### src/rtl/cmd_decoder_fsm_if.sv
// Command/dispatch bundle between the scenario reader, cmd_decoder_fsm and the
// SET/WAIT/CHECK blocks. Each argument is ARG_W bits of right-aligned ASCII.
interface cmd_decoder_fsm_if #(
  parameter int ARGS_NB   = 5,
  parameter int ARG_W     = 64,
  parameter int TO_WIDTH  = 16,
  parameter int CNT_WIDTH = 16
);
  logic [ARGS_NB-1:0][ARG_W-1:0] i_args;
  logic                          i_args_valid;
  logic [TO_WIDTH-1:0]           i_timeout;
  logic                          o_busy;
  logic                          o_sel_set;
  logic                          i_set_done;
  logic                          o_sel_wait;
  logic                          o_wait_edge;
  logic                          i_wait_done;
  logic                          o_sel_check;
  logic                          i_check_done;
  logic                          i_check_ok;
  logic                          o_ack;
  logic                          o_err;
  logic [1:0]                    o_err_code;
  logic [CNT_WIDTH-1:0]          o_cmd_cnt;

  modport slave (
    input  i_args, i_args_valid, i_timeout, i_set_done, i_wait_done,
           i_check_done, i_check_ok,
    output o_busy, o_sel_set, o_sel_wait, o_wait_edge, o_sel_check,
           o_ack, o_err, o_err_code, o_cmd_cnt
  );

  modport master (
    output i_args, i_args_valid, i_timeout, i_set_done, i_wait_done,
           i_check_done, i_check_ok,
    input  o_busy, o_sel_set, o_sel_wait, o_wait_edge, o_sel_check,
           o_ack, o_err, o_err_code, o_cmd_cnt
  );
endinterface

### src/rtl/cmd_decoder_fsm.sv
// Scenario command decoder: dispatches SET/WTR/WTF/CHK, tracks wait timeout, acks.
// Define CMD_DECODER_ERR_STICKY_EN to make o_err/o_err_code hold the first error.
module cmd_decoder_fsm #(
  parameter int ARGS_NB   = 5,
  parameter int ARG_W     = 64,
  parameter int TO_WIDTH  = 16,
  parameter int CNT_WIDTH = 16
) (
  input  logic              clk,
  input  logic              rst_n,
  cmd_decoder_fsm_if.slave  bus
);
  typedef enum logic [2:0] {
    S_IDLE, S_DECODE, S_SET, S_WAIT, S_CHECK, S_ACK, S_ERR
  } state_t;

  localparam logic [ARG_W-1:0] OP_SET = ARG_W'("SET");
  localparam logic [ARG_W-1:0] OP_WTR = ARG_W'("WTR");
  localparam logic [ARG_W-1:0] OP_WTF = ARG_W'("WTF");
  localparam logic [ARG_W-1:0] OP_CHK = ARG_W'("CHK");

  state_t              state, state_n;
  logic [ARG_W-1:0]    op_q;
  logic [TO_WIDTH-1:0] to_q;
  logic [TO_WIDTH-1:0] wait_cnt;
  logic [1:0]          code_n;
  logic                accept;

  // Only the opcode is decoded; the remaining arguments belong to the sub-blocks.
  logic unused_args;
  assign unused_args = ^bus.i_args[ARGS_NB-1:1];

  assign accept = (state == S_IDLE) && bus.i_args_valid;

  always_comb begin
    state_n = state;
    code_n  = 2'd0;
    unique case (state)
      S_IDLE:   if (bus.i_args_valid) state_n = S_DECODE;
      S_DECODE: begin
        if (op_q == OP_SET)                        state_n = S_SET;
        else if (op_q == OP_WTR || op_q == OP_WTF) state_n = S_WAIT;
        else if (op_q == OP_CHK)                   state_n = S_CHECK;
        else begin
          state_n = S_ERR;
          code_n  = 2'd1;
        end
      end
      S_SET:    if (bus.i_set_done) state_n = S_ACK;
      S_WAIT: begin
        // done has priority over a timeout landing in the same cycle
        if (bus.i_wait_done) state_n = S_ACK;
        else if (to_q != '0 && wait_cnt == to_q - TO_WIDTH'(1)) begin
          state_n = S_ERR;
          code_n  = 2'd2;
        end
      end
      S_CHECK: begin
        if (bus.i_check_done) begin
          if (bus.i_check_ok) state_n = S_ACK;
          else begin
            state_n = S_ERR;
            code_n  = 2'd3;
          end
        end
      end
      S_ACK, S_ERR: state_n = S_IDLE;
      default:      state_n = S_IDLE;
    endcase
  end

  // Outputs are registered from the next state so they track the state register.
  always_ff @(posedge clk) begin
    if (!rst_n) begin
      state           <= S_IDLE;
      op_q            <= '0;
      to_q            <= '0;
      wait_cnt        <= '0;
      bus.o_busy      <= 1'b0;
      bus.o_sel_set   <= 1'b0;
      bus.o_sel_wait  <= 1'b0;
      bus.o_wait_edge <= 1'b0;
      bus.o_sel_check <= 1'b0;
      bus.o_ack       <= 1'b0;
      bus.o_err       <= 1'b0;
      bus.o_err_code  <= 2'd0;
      bus.o_cmd_cnt   <= '0;
    end else begin
      state           <= state_n;
      bus.o_busy      <= (state_n != S_IDLE);
      bus.o_sel_set   <= (state_n == S_SET);
      bus.o_sel_wait  <= (state_n == S_WAIT);
      bus.o_wait_edge <= (state_n == S_WAIT) && (op_q == OP_WTF);
      bus.o_sel_check <= (state_n == S_CHECK);
      bus.o_ack       <= (state_n == S_ACK) || (state_n == S_ERR);

      if (accept) begin
        op_q <= bus.i_args[0];
        to_q <= bus.i_timeout;
      end

      wait_cnt <= (state == S_WAIT) ? wait_cnt + TO_WIDTH'(1) : '0;

      if (state_n == S_ACK || state_n == S_ERR)
        bus.o_cmd_cnt <= bus.o_cmd_cnt + CNT_WIDTH'(1);

`ifdef CMD_DECODER_ERR_STICKY_EN
      if (state_n == S_ERR && !bus.o_err) begin
        bus.o_err      <= 1'b1;
        bus.o_err_code <= code_n;
      end
`else
      bus.o_err <= (state_n == S_ERR);
      if (accept)
        bus.o_err_code <= 2'd0;
      else if (state_n == S_ERR)
        bus.o_err_code <= code_n;
`endif
    end
  end
endmodule

### src/flat_wrapper.sv
// flat-port wrapper written by rule: the top's interface ports become plain ports
module cmd_decoder_fsm_flat 
#(
  parameter int ARGS_NB   = 5,
  parameter int ARG_W     = 64,
  parameter int TO_WIDTH  = 16,
  parameter int CNT_WIDTH = 16
)
  (clk, rst_n, bus_i_args, bus_i_args_valid, bus_i_timeout, bus_i_set_done, bus_i_wait_done, bus_i_check_done, bus_i_check_ok, bus_o_busy, bus_o_sel_set, bus_o_sel_wait, bus_o_wait_edge, bus_o_sel_check, bus_o_ack, bus_o_err, bus_o_err_code, bus_o_cmd_cnt);
  cmd_decoder_fsm_if #(.ARGS_NB(ARGS_NB), .ARG_W(ARG_W), .TO_WIDTH(TO_WIDTH), .CNT_WIDTH(CNT_WIDTH)) bus_i ();
  input  logic clk;
  input  logic rst_n;
  input wire logic [$bits(bus_i.i_args)-1:0] bus_i_args;
  input wire logic [$bits(bus_i.i_args_valid)-1:0] bus_i_args_valid;
  input wire logic [$bits(bus_i.i_timeout)-1:0] bus_i_timeout;
  input wire logic [$bits(bus_i.i_set_done)-1:0] bus_i_set_done;
  input wire logic [$bits(bus_i.i_wait_done)-1:0] bus_i_wait_done;
  input wire logic [$bits(bus_i.i_check_done)-1:0] bus_i_check_done;
  input wire logic [$bits(bus_i.i_check_ok)-1:0] bus_i_check_ok;
  output wire logic [$bits(bus_i.o_busy)-1:0] bus_o_busy;
  output wire logic [$bits(bus_i.o_sel_set)-1:0] bus_o_sel_set;
  output wire logic [$bits(bus_i.o_sel_wait)-1:0] bus_o_sel_wait;
  output wire logic [$bits(bus_i.o_wait_edge)-1:0] bus_o_wait_edge;
  output wire logic [$bits(bus_i.o_sel_check)-1:0] bus_o_sel_check;
  output wire logic [$bits(bus_i.o_ack)-1:0] bus_o_ack;
  output wire logic [$bits(bus_i.o_err)-1:0] bus_o_err;
  output wire logic [$bits(bus_i.o_err_code)-1:0] bus_o_err_code;
  output wire logic [$bits(bus_i.o_cmd_cnt)-1:0] bus_o_cmd_cnt;
  assign bus_i.i_args = bus_i_args;
  assign bus_i.i_args_valid = bus_i_args_valid;
  assign bus_i.i_timeout = bus_i_timeout;
  assign bus_i.i_set_done = bus_i_set_done;
  assign bus_i.i_wait_done = bus_i_wait_done;
  assign bus_i.i_check_done = bus_i_check_done;
  assign bus_i.i_check_ok = bus_i_check_ok;
  assign bus_o_busy = bus_i.o_busy;
  assign bus_o_sel_set = bus_i.o_sel_set;
  assign bus_o_sel_wait = bus_i.o_sel_wait;
  assign bus_o_wait_edge = bus_i.o_wait_edge;
  assign bus_o_sel_check = bus_i.o_sel_check;
  assign bus_o_ack = bus_i.o_ack;
  assign bus_o_err = bus_i.o_err;
  assign bus_o_err_code = bus_i.o_err_code;
  assign bus_o_cmd_cnt = bus_i.o_cmd_cnt;
  cmd_decoder_fsm #(.ARGS_NB(ARGS_NB), .ARG_W(ARG_W), .TO_WIDTH(TO_WIDTH), .CNT_WIDTH(CNT_WIDTH)) u_core (.clk(clk), .rst_n(rst_n), .bus(bus_i));
endmodule
### config.mk
export PLATFORM = asap7
export DESIGN_NAME = cmd_decoder_fsm_flat
export DESIGN_NICKNAME = d
export VERILOG_FILES = /design/src/rtl/cmd_decoder_fsm_if.sv /design/src/rtl/cmd_decoder_fsm.sv /design/src/flat_wrapper.sv
export SDC_FILE = /design/constraint.sdc
export NUM_CORES = 1
export LEC_CHECK = 0
export ABC_CLOCK_PERIOD_IN_PS = 700
export BUFFER_PORTS_ARGS = -buffer_cell BUFx2_ASAP7_75t_R
export CORE_ASPECT_RATIO = 1.5
export CORE_MARGIN = 3
export CORE_UTILIZATION = 51
export CORNER = BC
export DETAILED_ROUTE_END_ITERATION = 10
export PLACE_DENSITY = 0.95
export SLEW_MARGIN = 15
export SYNTH_ARGS = -nofsm -noshare
export SYNTH_HDL_FRONTEND = slang
export SYNTH_SLANG_ARGS = --single-unit
### constraint.sdc
# times in ps, capacitances in fF
create_clock -name clk -period 700 [get_ports clk]
set_input_delay 35 -clock clk [delete_from_list [all_inputs] [get_ports clk]]
set_output_delay 35 -clock clk [all_outputs]
set_load 2 [all_outputs]
## After elaboration in Yosys (flattened, before gate mapping)

Cells that the tools add are included.
W data, S select, Z words.

- Register bits: 124
- Bits of input ports: 343
- Output and inout bits: 25
- Logic and storage cells: 59

- Add/subtract/negate cells: 3
- Eq/ne operators: 14
- Multiplexer cells: 18
- Bitwise operators: 1
- Reductions and logical operators: 10

Operator list:

| operator | count |
|---|---|
| $eq A64 B23 Y1 const B | 4 |
| $add A16 B1 Y16 const B | 2 |
| $mux W3 | 7 |
| $eq A16 B16 Y1 | 1 |
| $mux W2 | 8 |
| $reduce_bool A16 Y1 | 1 |
| $sub A16 B1 Y16 const B | 1 |
| $pmux W3 S5 | 1 |
| $eq A3 B2 Y1 const B | 4 |
| $eq A3 B3 Y1 const B | 4 |
| $pmux W2 S3 | 1 |
| $eq A3 B1 Y1 const B | 1 |
| $logic_and A1 B1 Y1 | 3 |
| $logic_not A3 Y1 | 1 |
| $reduce_bool A3 Y1 | 1 |
| $logic_or A1 B1 Y1 | 2 |
| $reduce_and A2 Y1 | 1 |
| $reduce_or A2 Y1 | 1 |
| $mux W1 | 1 |
| $not A1 Y1 | 1 |

## Longest topological paths before layout

Gate-level depths: netlist (run 1).

- Depth after elaboration: 8
- Gate-level depth with buffers: 10
- Depth with buffers taken out: 8

## Least setup slack after synthesis (run 1)

No wires, ideal clock.

- Path kind: register -> register
- Start: register u_core.to_q[1]
- End: register u_core.bus.o_cmd_cnt[9] (netlist name)
- Library setup time: 15.3 ps
- Arrival time: 284.4 ps
- Slack: 400.3 ps
- Stages on the path, launching flop included: 11
- Path buffers: 2
- Path through: DFFHQNx1 > AND5x2 > BUFx6f > AND3x1 > XNOR2x1 > AND4x1 > AND5x2 > AOI211x1 > BUFx6f > OR5x1 > OAI21x1

- Longest elaborated chain between the ends: 8
- Elaborated cells between the ends (all ways): 10

Ends and longest elaborated chain:

| element | line | RTL |
|---|---|---|
| start, declared | cmd_decoder_fsm.sv:24 | `logic [TO_WIDTH-1:0] to_q;` |
| start signal, assigned | cmd_decoder_fsm.sv:99 | `to_q <= bus.i_timeout;` |
| $sub A16 B1 Y16 | cmd_decoder_fsm.sv:53 | `else if (to_q != '0 && wait_cnt == to_q - TO_WIDTH'(1)) begin` |
| $eq A16 B16 Y1 | cmd_decoder_fsm.sv:53 |  |
| $logic_and A1 B1 Y1 (*) | cmd_decoder_fsm.sv:53 |  |
| $mux W3 (*) | cmd_decoder_fsm.sv:53 |  |
| $mux W3 (*) | cmd_decoder_fsm.sv:52 | `if (bus.i_wait_done) state_n = S_ACK;` |
| $pmux W3 S5 (*) | cmd_decoder_fsm.sv:38 | `unique case (state)` |
| $eq A3 B3 Y1 | cmd_decoder_fsm.sv:104 | `if (state_n == S_ACK \|\| state_n == S_ERR)` |
| $logic_or A1 B1 Y1 (*) | cmd_decoder_fsm.sv:104 |  |

Every way passes the cells marked *; elsewhere a longest branch is shown, timed or not.
A chain may end at the register's enable or synchronous reset.

## Worst setup path in the final report (run 1)

- Start: register u_core.to_q[1]
- End: register u_core.bus.o_cmd_cnt[14] (netlist name)

- Longest elaborated chain between the ends: 8
- Elaborated cells between the ends (all ways): 10

Ends and longest elaborated chain:

| element | line |
|---|---|
| $sub A16 B1 Y16 | cmd_decoder_fsm.sv:53 |
| $eq A16 B16 Y1 | cmd_decoder_fsm.sv:53 |
| $logic_and A1 B1 Y1 (*) | cmd_decoder_fsm.sv:53 |
| $mux W3 (*) | cmd_decoder_fsm.sv:53 |
| $mux W3 (*) | cmd_decoder_fsm.sv:52 |
| $pmux W3 S5 (*) | cmd_decoder_fsm.sv:38 |
| $eq A3 B3 Y1 | cmd_decoder_fsm.sv:104 |
| $logic_or A1 B1 Y1 (*) | cmd_decoder_fsm.sv:104 |

Marks and branches as above.

==> impl_metrics.toml, run 1 <==
[critical_path]
timing.critical_path.mode_cell = "AND5x2"
critPathRequiredTime_ps = 755
cp-start-kind = "flop"
crit_path_max_incr_delay_ps = 61
critPathCaptureType = "flop"
arrival_ps = 400
crit_type = "reg2reg"
crit_chain = "AND5x2 -> AND3x1 -> XNOR2x2 -> AND5x1 -> AND5x2 -> AOI211x1 -> OR4x1 -> AO21x2"
crit_slowest_cell = "AOI211x1"
crit_fanout = 14

[logic_synthesis]
syn_inst = 658
yosys.area.top_type = "DFFHQNx1"
synth_seq_cells = 124
syn_avg_cell_area_um2 = 0.134
synthTopCellsByArea = "DFFHQNx1 41%, OA211x2 11%, NAND2x1 10%"
syn_nets = 1001
syn-cell-area_um2 = 88.1
synth_top_area_frac = 0.411
ys_seq_area_frac = 0.411
ys_types = 35
ys_warn_count = 1

[timing]
setup-violations-final = 0
max_freq_mhz = 2900
holdWs_ps = 5.47
tightestPinTransition_ps = 136
drv_slew = 0
finalSetupTns_ps = 0
finalClockSkew_ps = 4.53
period_needed_ps = 345
rsz0062_at_grt = "no"
final.period_utilization = 0.492
slew_headroom = 0.574
finalHoldViolCount = 0

[cts]
cts_sinks = 124
cts_made_buffers = 17
cts_max_level = 4
clkLatencyLatePin_ps = 62
postCtsSetupRepairBufs = 0
cts.reportedPaths.clkPinSlew_ps = 12
clock-root-buffer = "BUFx4"
cts_tree = "built"
ctsResizeCount = 0
clk_path_buf_depth = 2

[place]
io_buffers = 111
gp_congestion = 0.521
dpl.hpwl_um = 1370
place_inst = 842

[pwr]
p_comb_frac = 0.267
clkPwrFrac = 0.343
power.density_nw_per_um2 = 8680
p_int_mw = 0.667
swShare = 0.289
seqPwrFrac = 0.390
p_leak_nw = 67.1
power.switching_mw = 0.271
vdd_drop_max_mv = 4.47

[finish]
final_common_cell = "BUFx2"
n_antenna_cell = 0
layout-drive-gt1-share = 0.455
layout.cells.non_filler = 954
area_growth_pct = 22.6
final_nets = 1169
final_cell_mix = "194 x BUFx2, 124 x DFFHQNx1, 103 x NAND2x1"

[global_route]
grt_max_degree = 141
grt_pass1_vias = 6283
grt_pass1_wl_um = 3080
track_usage = 0.0637
overflow = 0

[drt]
drtPass1Iterations = 4
vias_per_cell = 7.04
drt-initial-drc-count = 277
final_antenna_net_count = 0
drc = 0
post_drt_wl_per_cell_um = 2.13
drt-total-wl_um = 2030
via_count = 6718

[job]
max_cap_viol_count = 0

[die]
die_h_um = 22.1
die_w_um = 16.7
ioPinCount = 368
coreArea_um2 = 167
die_area_um2 = 370
initial_core_util = 0.526
rows = 58

[status]
outcome = "finished clean"

[min_path]
hp-class = "in2reg"
==> logic make-up after synthesis <==
logic type / count (synthesis) / synth area share
flops: 124 / 0.411
buf+inv: 108 / 0.0714
simple gates: 275 / 0.304
xor+xnor: 22 / 0.0404
compound gates: 129 / 0.174
==> sequential cells by signal, indices dropped and copies added (netlist names) <==
signal	count
u_core.bus.o_sel_wait	1
u_core.to_q	16
u_core.bus.o_ack	1
u_core.bus.o_sel_check	1
u_core.op_q	64
u_core.bus.o_wait_edge	1
u_core.wait_cnt	16
u_core.bus.o_cmd_cnt	16
u_core.bus.o_busy	1
u_core.state	3
u_core.bus.o_err_code	2
u_core.bus.o_err	1
u_core.bus.o_sel_set	1
==> final timing paths <==
path | startpoint | to | slack [ps] | depth (start not counted)
setup / recovery | u_core.to_q[1]$_SDFFE_PN0P_ | u_core.bus.o_cmd_cnt[14]$_SDFFE_PN0P_ | 355 | 8
hold / removal | bus_i_args[5] | u_core.op_q[5]$_SDFFE_PN0P_ | 5 | 3
setup reg to reg | u_core.to_q[1]$_SDFFE_PN0P_ | u_core.bus.o_cmd_cnt[14]$_SDFFE_PN0P_ | 355 | 8
hold reg to reg | u_core.bus.o_cmd_cnt[12]$_SDFFE_PN0P_ | u_core.bus.o_cmd_cnt[12]$_SDFFE_PN0P_ | 43 | 1
==> timing repair <==
action | 4_1_cts | 5_1_grt
hold buffers | 80 | 0
hold endpoints to repair | 80 | 0
setup endpoints to repair | 0 | 0
==> critical path: cells and delay by family (launching register included) <==
| kind | cells | cell delay, ps |
|---|---|---|
| XOR/XNOR | 1 | 21 |
| flip-flops | 1 | 54 |
| AO/OA/AOI/OAI | 2 | 80 |
| AND/OR/NAND/NOR | 5 | 178 |
==> per-layer routing <==
| layer | up-vias | part of all wire | wire (um) | track usage |
|---|---|---|---|---|
| M4 | 84 | 0.13 | 271 | 0.0387 |
| M3 | 410 | 0.49 | 990 | 0.126 |
| M7 | - | 0 | 0 | 0 |
| M1 | 2660 | - | - | - |
| M2 | 3558 | 0.32 | 659 | 0.120 |
| M5 | 6 | 0.053 | 108 | 0.0276 |
| M6 | 0 | 0 | 0 | 0 |
==> final cells by class <==
class | instances | area (um2)
fillers | 653 | 59.5
multi-input cells | 426 | 45.6
flip-flops and latches | 124 | 36.2
repair buffers | 194 | 14.5
clock buffers | 29 | 5.42
well taps | 116 | 3.38
inverters | 63 | 2.76
clock inverters | 2 | 0.146
==> Yosys cell counts, drive strengths merged <==
library cell    n
DFFHQN        124
NAND2         103
OA211          84
INV            63
BUF            45
AND3           38
AND4           27
AND5           23
AND2           22
OR3            22
AO21           20
XNOR2          12
XOR2           10
OR4             9
NOR3            8
OR2             8
NOR2            7
OA21            7
AO31            6
OAI21           5
NAND3           4
OR5             4
AOI21           3
AO211           1
AO22            1
AOI211          1
OA222           1
==> per-stage QoR <==
| step | power, mW | util | cell area (um2) | setup WS [ps] |
|---|---|---|---|---|
| 2_1_floorplan | 0.586 | - | 88.1 | 400 |
| 3_3_place_gp | 0.608 | 0.575 | 96.3 | 363 |
| 3_5_place_dp | 0.611 | 0.575 | 96.3 | 362 |
| 4_1_cts | 0.938 | 0.643 | 108 | 361 |
| 5_1_grt | 0.960 | 0.645 | 108 | 349 |
| 6_report | 0.938 | 0.645 | 108 | 355 |
==> power groups by stage <==
stage	Clock [mW]	Combinational, mW	Sequential (mW)
after floorplan	0	0.222	0.364
after global placement	0	0.237	0.371
after detailed placement	0	0.239	0.372
after CTS	0.322	0.252	0.365
after global routing	0.331	0.261	0.367
final	0.322	0.251	0.365
Power figures use the tool's default switching activity.
==> inputs of run 2 (changes only) <==
--- a/config.mk
+++ b/config.mk
@@ -5,14 +5,14 @@
 export SDC_FILE = /design/constraint.sdc
 export NUM_CORES = 1
 export LEC_CHECK = 0
-export ABC_CLOCK_PERIOD_IN_PS = 700
+export ABC_CLOCK_PERIOD_IN_PS = 350
 export BUFFER_PORTS_ARGS = -buffer_cell BUFx2_ASAP7_75t_R
 export CORE_ASPECT_RATIO = 1.5
 export CORE_MARGIN = 3
-export CORE_UTILIZATION = 51
+export CORE_UTILIZATION = 47
 export CORNER = BC
 export DETAILED_ROUTE_END_ITERATION = 10
-export PLACE_DENSITY = 0.95
+export PLACE_DENSITY = 0.89
 export SLEW_MARGIN = 15
 export SYNTH_ARGS = -nofsm -noshare
 export SYNTH_HDL_FRONTEND = slang
==> constraint.sdc (replaced) <==
# times in ps, capacitances in fF
create_clock -name clk -period 350 [get_ports clk]
set_input_delay 17.5 -clock clk [delete_from_list [all_inputs] [get_ports clk]]
set_output_delay 17.5 -clock clk [all_outputs]
set_load 2 [all_outputs]
==> run 2 against run 1 <==
Fmax rose by 6.8%; final cell count grew 19%; hold slack got worse by 3.2 ps; critical endpoint unchanged.
==> impl_metrics.toml, run 2 (synthesis results as in run 1) <==
[status]
outcome = "finished clean"

[finish]
layout-drive-gt1-share = 0.547
area_growth_pct = 38.0
layout.cells.non_filler = 1131
n_antenna_cell = 0
final_common_cell = "BUFx2"
largest_reg_flops = 64
final_nets = 1340
fin_util = 0.663
final_cell_mix = "351 x BUFx2, 124 x DFFHQNx1, 103 x NAND2x1"
regMostFlops = "u_core.op_q"

[critical_path]
rr_worst_depth = 8
crit_type = "reg2reg"
crit_start = "u_core.to_q[3]$_SDFFE_PN0P_"
cp-start-kind = "flop"
critPathCaptureType = "flop"
timing.rr.start = "u_core.to_q[3]$_SDFFE_PN0P_"
critPathRequiredTime_ps = 407
arrival_ps = 380
crit_fanout = 14

[timing]
slew_headroom = 0.393
max_freq_mhz = 3100
rsz0062_at_grt = "no"
tightestPinTransition_ps = 194
setup-violations-final = 0
finalClockSkew_ps = 5.19
drv_slew = 0
final.period_utilization = 0.922
timing.final.ws_setup_ps = 27.3
finalSetupTns_ps = 0
finalHoldViolCount = 0
holdWs_ps = 2.31
period_needed_ps = 323

[min_path]
min_path_cells = 4
hp-class = "in2reg"
min_from = "bus_i_args[1]"

[global_route]
grt_pass1_vias = 7098
grt.m3_usage = 0.152
grt_pass1_wl_um = 3590
track_usage = 0.0713
grt_max_degree = 104
grtUsagem2 = 0.127
overflow = 0
grt_util_m4 = 0.0363
grt.busiest_layer = "M3"

[die]
die_w_um = 17.2
coreArea_um2 = 183
ioPinCount = 368
rows = 61
initial_core_util = 0.481
die_h_um = 22.8
die_area_um2 = 391

[job]
max_cap_viol_count = 0

[cts]
cts_sinks = 124
clkLatencyLatePin_ps = 64
cts.reportedPaths.clkPinSlew_ps = 11
clk_path_buf_depth = 2
postCtsSetupRepairBufs = 0
cts_made_buffers = 17
clock-root-buffer = "BUFx4"
cts_max_level = 4
cts_tree = "built"

[drt]
drc = 0
drt-total-wl_um = 2490
post_drt_wl_per_cell_um = 2.20
drt-initial-drc-count = 199
drtPass1Iterations = 4
final_antenna_net_count = 0
vias_per_cell = 6.75
via_count = 7636

[place]
pre_cts_ws_ps = 35.1
dpl.hpwl_um = 1390
place_inst = 861
gp_congestion = 0.514
io_buffers = 111

[pwr]
vdd_drop_max_mv = 11.2
p_leak_nw = 76.2
power.density_nw_per_um2 = 17100
## run 2: power breakdown
group	total, mW	internal (mW)	switching, mW
Combinational	0.621	0.330	0.291
Sequential	0.728	0.656	0.0716
Clock	0.732	0.478	0.254
## run 2: timing repair
item	4_1_cts	5_1_grt
hold buffers	180	59
endpoints found under the hold margin	80	20
gates resized for setup	0	0
## run 2: worst max-delay path, cell delays in order, from the launching register on
cell,delay [ps]
DFFHQNx1,42
AND5x2,47
AND5x1,35
OR4x1,14
AND4x1,24
AND5x2,34
AOI211x1,52
OR4x1,43
AO21x2,20
## run 2: cell type report
type                       count  area (um2)
tap                          122        3.56
inverter                      63        2.76
multi-input combinational    426        45.6
fill                         689        61.7
sequential                   124        36.2
clock buffer                  24        5.66
timing repair buffer         365        26.9
clock inverter                 7       0.889
## run 2: through the flow
stage | instance area [um2] | total power, mW
after floorplan | 88.1 | 1.17
after global placement | 97.6 | 1.22
after detailed placement | 97.6 | 1.23
after CTS | 117 | 2.02
after global routing | 122 | 2.12
final | 122 | 2.08
## run 2: per-layer routing
layer | up-vias | wire length (um)
M7 | - | 0
M3 | 485 | 1270
M1 | 3001 | -
M5 | 0 | 148
M6 | 0 | 0
M2 | 4053 | 771
M4 | 97 | 301
## run 2: path summary, 6_finish.rpt
path	end	slack (ps)
max reg2reg	u_core.bus.o_cmd_cnt[14]$_SDFFE_PN0P_	27
min	u_core.op_q[1]$_SDFFE_PN0P_	2
min reg2reg	u_core.bus.o_cmd_cnt[12]$_SDFFE_PN0P_	42
max	u_core.bus.o_cmd_cnt[14]$_SDFFE_PN0P_	27
==> inputs of run 3 (changes only) <==
--- a/config.mk
+++ b/config.mk
@@ -5,14 +5,15 @@
 export SDC_FILE = /design/constraint.sdc
 export NUM_CORES = 1
 export LEC_CHECK = 0
+export ABC_AREA = 1
 export ABC_CLOCK_PERIOD_IN_PS = 350
 export BUFFER_PORTS_ARGS = -buffer_cell BUFx2_ASAP7_75t_R
 export CORE_ASPECT_RATIO = 1.5
 export CORE_MARGIN = 3
-export CORE_UTILIZATION = 47
+export CORE_UTILIZATION = 48
 export CORNER = BC
 export DETAILED_ROUTE_END_ITERATION = 10
-export PLACE_DENSITY = 0.89
+export PLACE_DENSITY = 0.9
 export SLEW_MARGIN = 15
 export SYNTH_ARGS = -nofsm -noshare
 export SYNTH_HDL_FRONTEND = slang
==> run 3 against run 2 <==
Via count grew 7.0%; fmax is 3.4% lower; clock power down 4.8%; hold slack got worse by 0.25 ps; critical endpoint is now u_core.bus.o_cmd_cnt[1]$_SDFFE_PN0P_; largest cell class unchanged; sequential power up 4.3%; first-iteration DRC count rose by 12%.
==> impl_metrics.toml, run 3 <==
[timing]
drv_slew = 0
setup-violations-final = 0
finalClockSkew_ps = 5.53
max_freq_mhz = 2990
tightestPinTransition_ps = 163
rsz0062_at_grt = "no"
slew_headroom = 0.490
period_needed_ps = 334
finalSetupTns_ps = 0
final.period_utilization = 0.954
finalHoldViolCount = 0
holdWs_ps = 2.06

[cts]
ctsResizeCount = 0
cts.reportedPaths.clkPinSlew_ps = 13
cts_made_buffers = 17
clkLatencyLatePin_ps = 64
postCtsSetupRepairBufs = 0
clk_path_buf_depth = 2
cts_max_level = 4
cts_tree = "built"
cts_sinks = 124
clock-root-buffer = "BUFx4"

[pwr]
swShare = 0.343
p_comb_frac = 0.356
seqPwrFrac = 0.336
p_int_mw = 1.49
power.switching_mw = 0.775
clkPwrFrac = 0.308
vdd_drop_max_mv = 6.62
p_leak_nw = 77.9
power.density_nw_per_um2 = 18100

[global_route]
grt_pass1_vias = 7334
grt_pass1_wl_um = 4010
overflow = 0
track_usage = 0.0797
grt_max_degree = 86

[logic_synthesis]
synth_seq_cells = 124
synthArstFlopShare = 0
syn_avg_cell_area_um2 = 0.129
syn_nets = 1051
synthFlopType = "DFFHQNx1"
syn-cell-area_um2 = 91.1
ys_warn_count = 1
yosys.area.top_type = "DFFHQNx1"
synthTopCellsByArea = "DFFHQNx1 40%, NAND2x1 13%, OA211x2 7.7%"
ys_types = 24
synth_most_common_cell = "NAND2x1"
ys_seq_area_frac = 0.397
yosys-top-cells-count = "135 x NAND2x1, 124 x DFFHQNx1, 91 x INVx1, 60 x OA211x2"
syn_inst = 708
synth_top_area_frac = 0.397

[finish]
final_nets = 1398
regMostFlops = "u_core.op_q"
largest_reg_flops = 64
n_antenna_cell = 0
fillers = 702
area_growth_pct = 37.1
final_common_cell = "BUFx2"
layout-drive-gt1-share = 0.512
final_cell_mix = "351 x BUFx2, 135 x NAND2x1, 124 x DFFHQNx1"

[drt]
drc = 0
vias_per_cell = 6.87
post_drt_wl_per_cell_um = 2.52
drt-total-wl_um = 3000
drtPass1Iterations = 4
final_antenna_net_count = 0
drt-initial-drc-count = 223
via_count = 8169

[critical_path]
crit_fanout = 16
crit_chain = "NAND2x1 -> NOR2x1 -> NAND3x1 -> NOR2x1 -> XOR2x2 -> NAND2x1 -> NOR2x1 -> NAND2x1 -> OAI21x1 -> NAND2x1 -> AOI21x1 -> AOI21x1 -> BUFx3 -> NAND2x1 -> AOI21x1"
cp-start-kind = "flop"
crit_path_max_incr_delay_ps = 53
critPathCaptureType = "flop"
rr_worst_depth = 15
crit_slowest_cell = "DFFHQNx1"
crit_type = "reg2reg"
arrival_ps = 381
timing.critical_path.mode_cell = "NAND2x1"
critPathRequiredTime_ps = 397

[die]
ioPinCount = 368
die_area_um2 = 394
die_h_um = 22.9
rows = 61
die_w_um = 17.2
coreArea_um2 = 184
initial_core_util = 0.495

[place]
gp_congestion = 0.554
io_buffers = 111
dpl.hpwl_um = 1500

[job]
max_cap_viol_count = 0

[min_path]
hp-class = "in2reg"
min_path_cells = 4

[status]
outcome = "finished clean"
[run 3: final timing paths]
kind | slack (ps) | startpoint | to
setup reg to reg | 16 | u_core.to_q[6]$_SDFFE_PN0P_ | u_core.bus.o_cmd_cnt[1]$_SDFFE_PN0P_
hold / removal | 2 | bus_i_timeout[1] | u_core.to_q[1]$_SDFFE_PN0P_
hold reg to reg | 38 | u_core.bus.o_cmd_cnt[14]$_SDFFE_PN0P_ | u_core.bus.o_cmd_cnt[14]$_SDFFE_PN0P_
setup / recovery | 16 | u_core.to_q[6]$_SDFFE_PN0P_ | u_core.bus.o_cmd_cnt[1]$_SDFFE_PN0P_
[run 3: power by group through the flow]
stage | Sequential [mW] | Clock (mW) | Combinational, mW
floorplan | 0.756 | 0 | 0.577
global placement | 0.763 | 0 | 0.644
detailed placement | 0.764 | 0 | 0.649
CTS | 0.749 | 0.684 | 0.742
global route | 0.761 | 0.706 | 0.829
finish | 0.759 | 0.697 | 0.806
[run 3: per-layer routing]
metal	vias to the layer above	global-route usage	wire length [um]
M5	2	0.0231	131
M1	3031	-	-
M7	-	0	0
M2	4248	0.140	852
M6	0	0	2
M4	111	0.0496	433
M3	777	0.173	1580
[run 3: logic make-up (layout without fill, tap and decap cells)]
logic type	count (synthesis)	in the layout	share of synthesized area
simple gates	263	263	0.272
compound gates	166	166	0.205
flops	124	124	0.397
buf+inv	124	483	0.0709
xor+xnor	31	31	0.0546
[run 3: worst max-delay path: cells and delay by family, from the launching register on]
family                 cells  cell delay, ps
flip-flops                 1              53
buffers and inverters      1              30
XOR/XNOR                   1              23
AO/OA/AOI/OAI              4              47
AND/OR/NAND/NOR            9             156
[run 3: area by class of cell]
class	instances	area, um2	area share
multi-input cells	460	48.4	0.388
flip-flops and latches	124	36.2	0.290
repair buffers	361	26.6	0.213
clock buffers	23	5.15	0.0412
inverters	91	4.01	0.0321
well taps	122	3.56	0.0285
clock inverters	8	0.977	0.00782
[run 3: metrics by stage]
stage | power, mW | setup slack, ps | std cells | util | area, um2
after floorplan | 1.33 | 31.0 | 708 | - | 91.1
after global placement | 1.41 | 35.0 | 918 | 0.550 | 101
after detailed placement | 1.41 | 31.9 | 918 | 0.550 | 101
after CTS | 2.18 | 26.4 | 1140 | 0.659 | 121
after global routing | 2.30 | 5.79 | 1189 | 0.678 | 125
final | 2.26 | 16.0 | 1189 | 0.678 | 125
[run 3: what timing repair did]
action | CTS | global route
endpoints found under the hold margin | 100 | 26
endpoints found under the setup margin | 0 | 0
hold buffers | 191 | 49
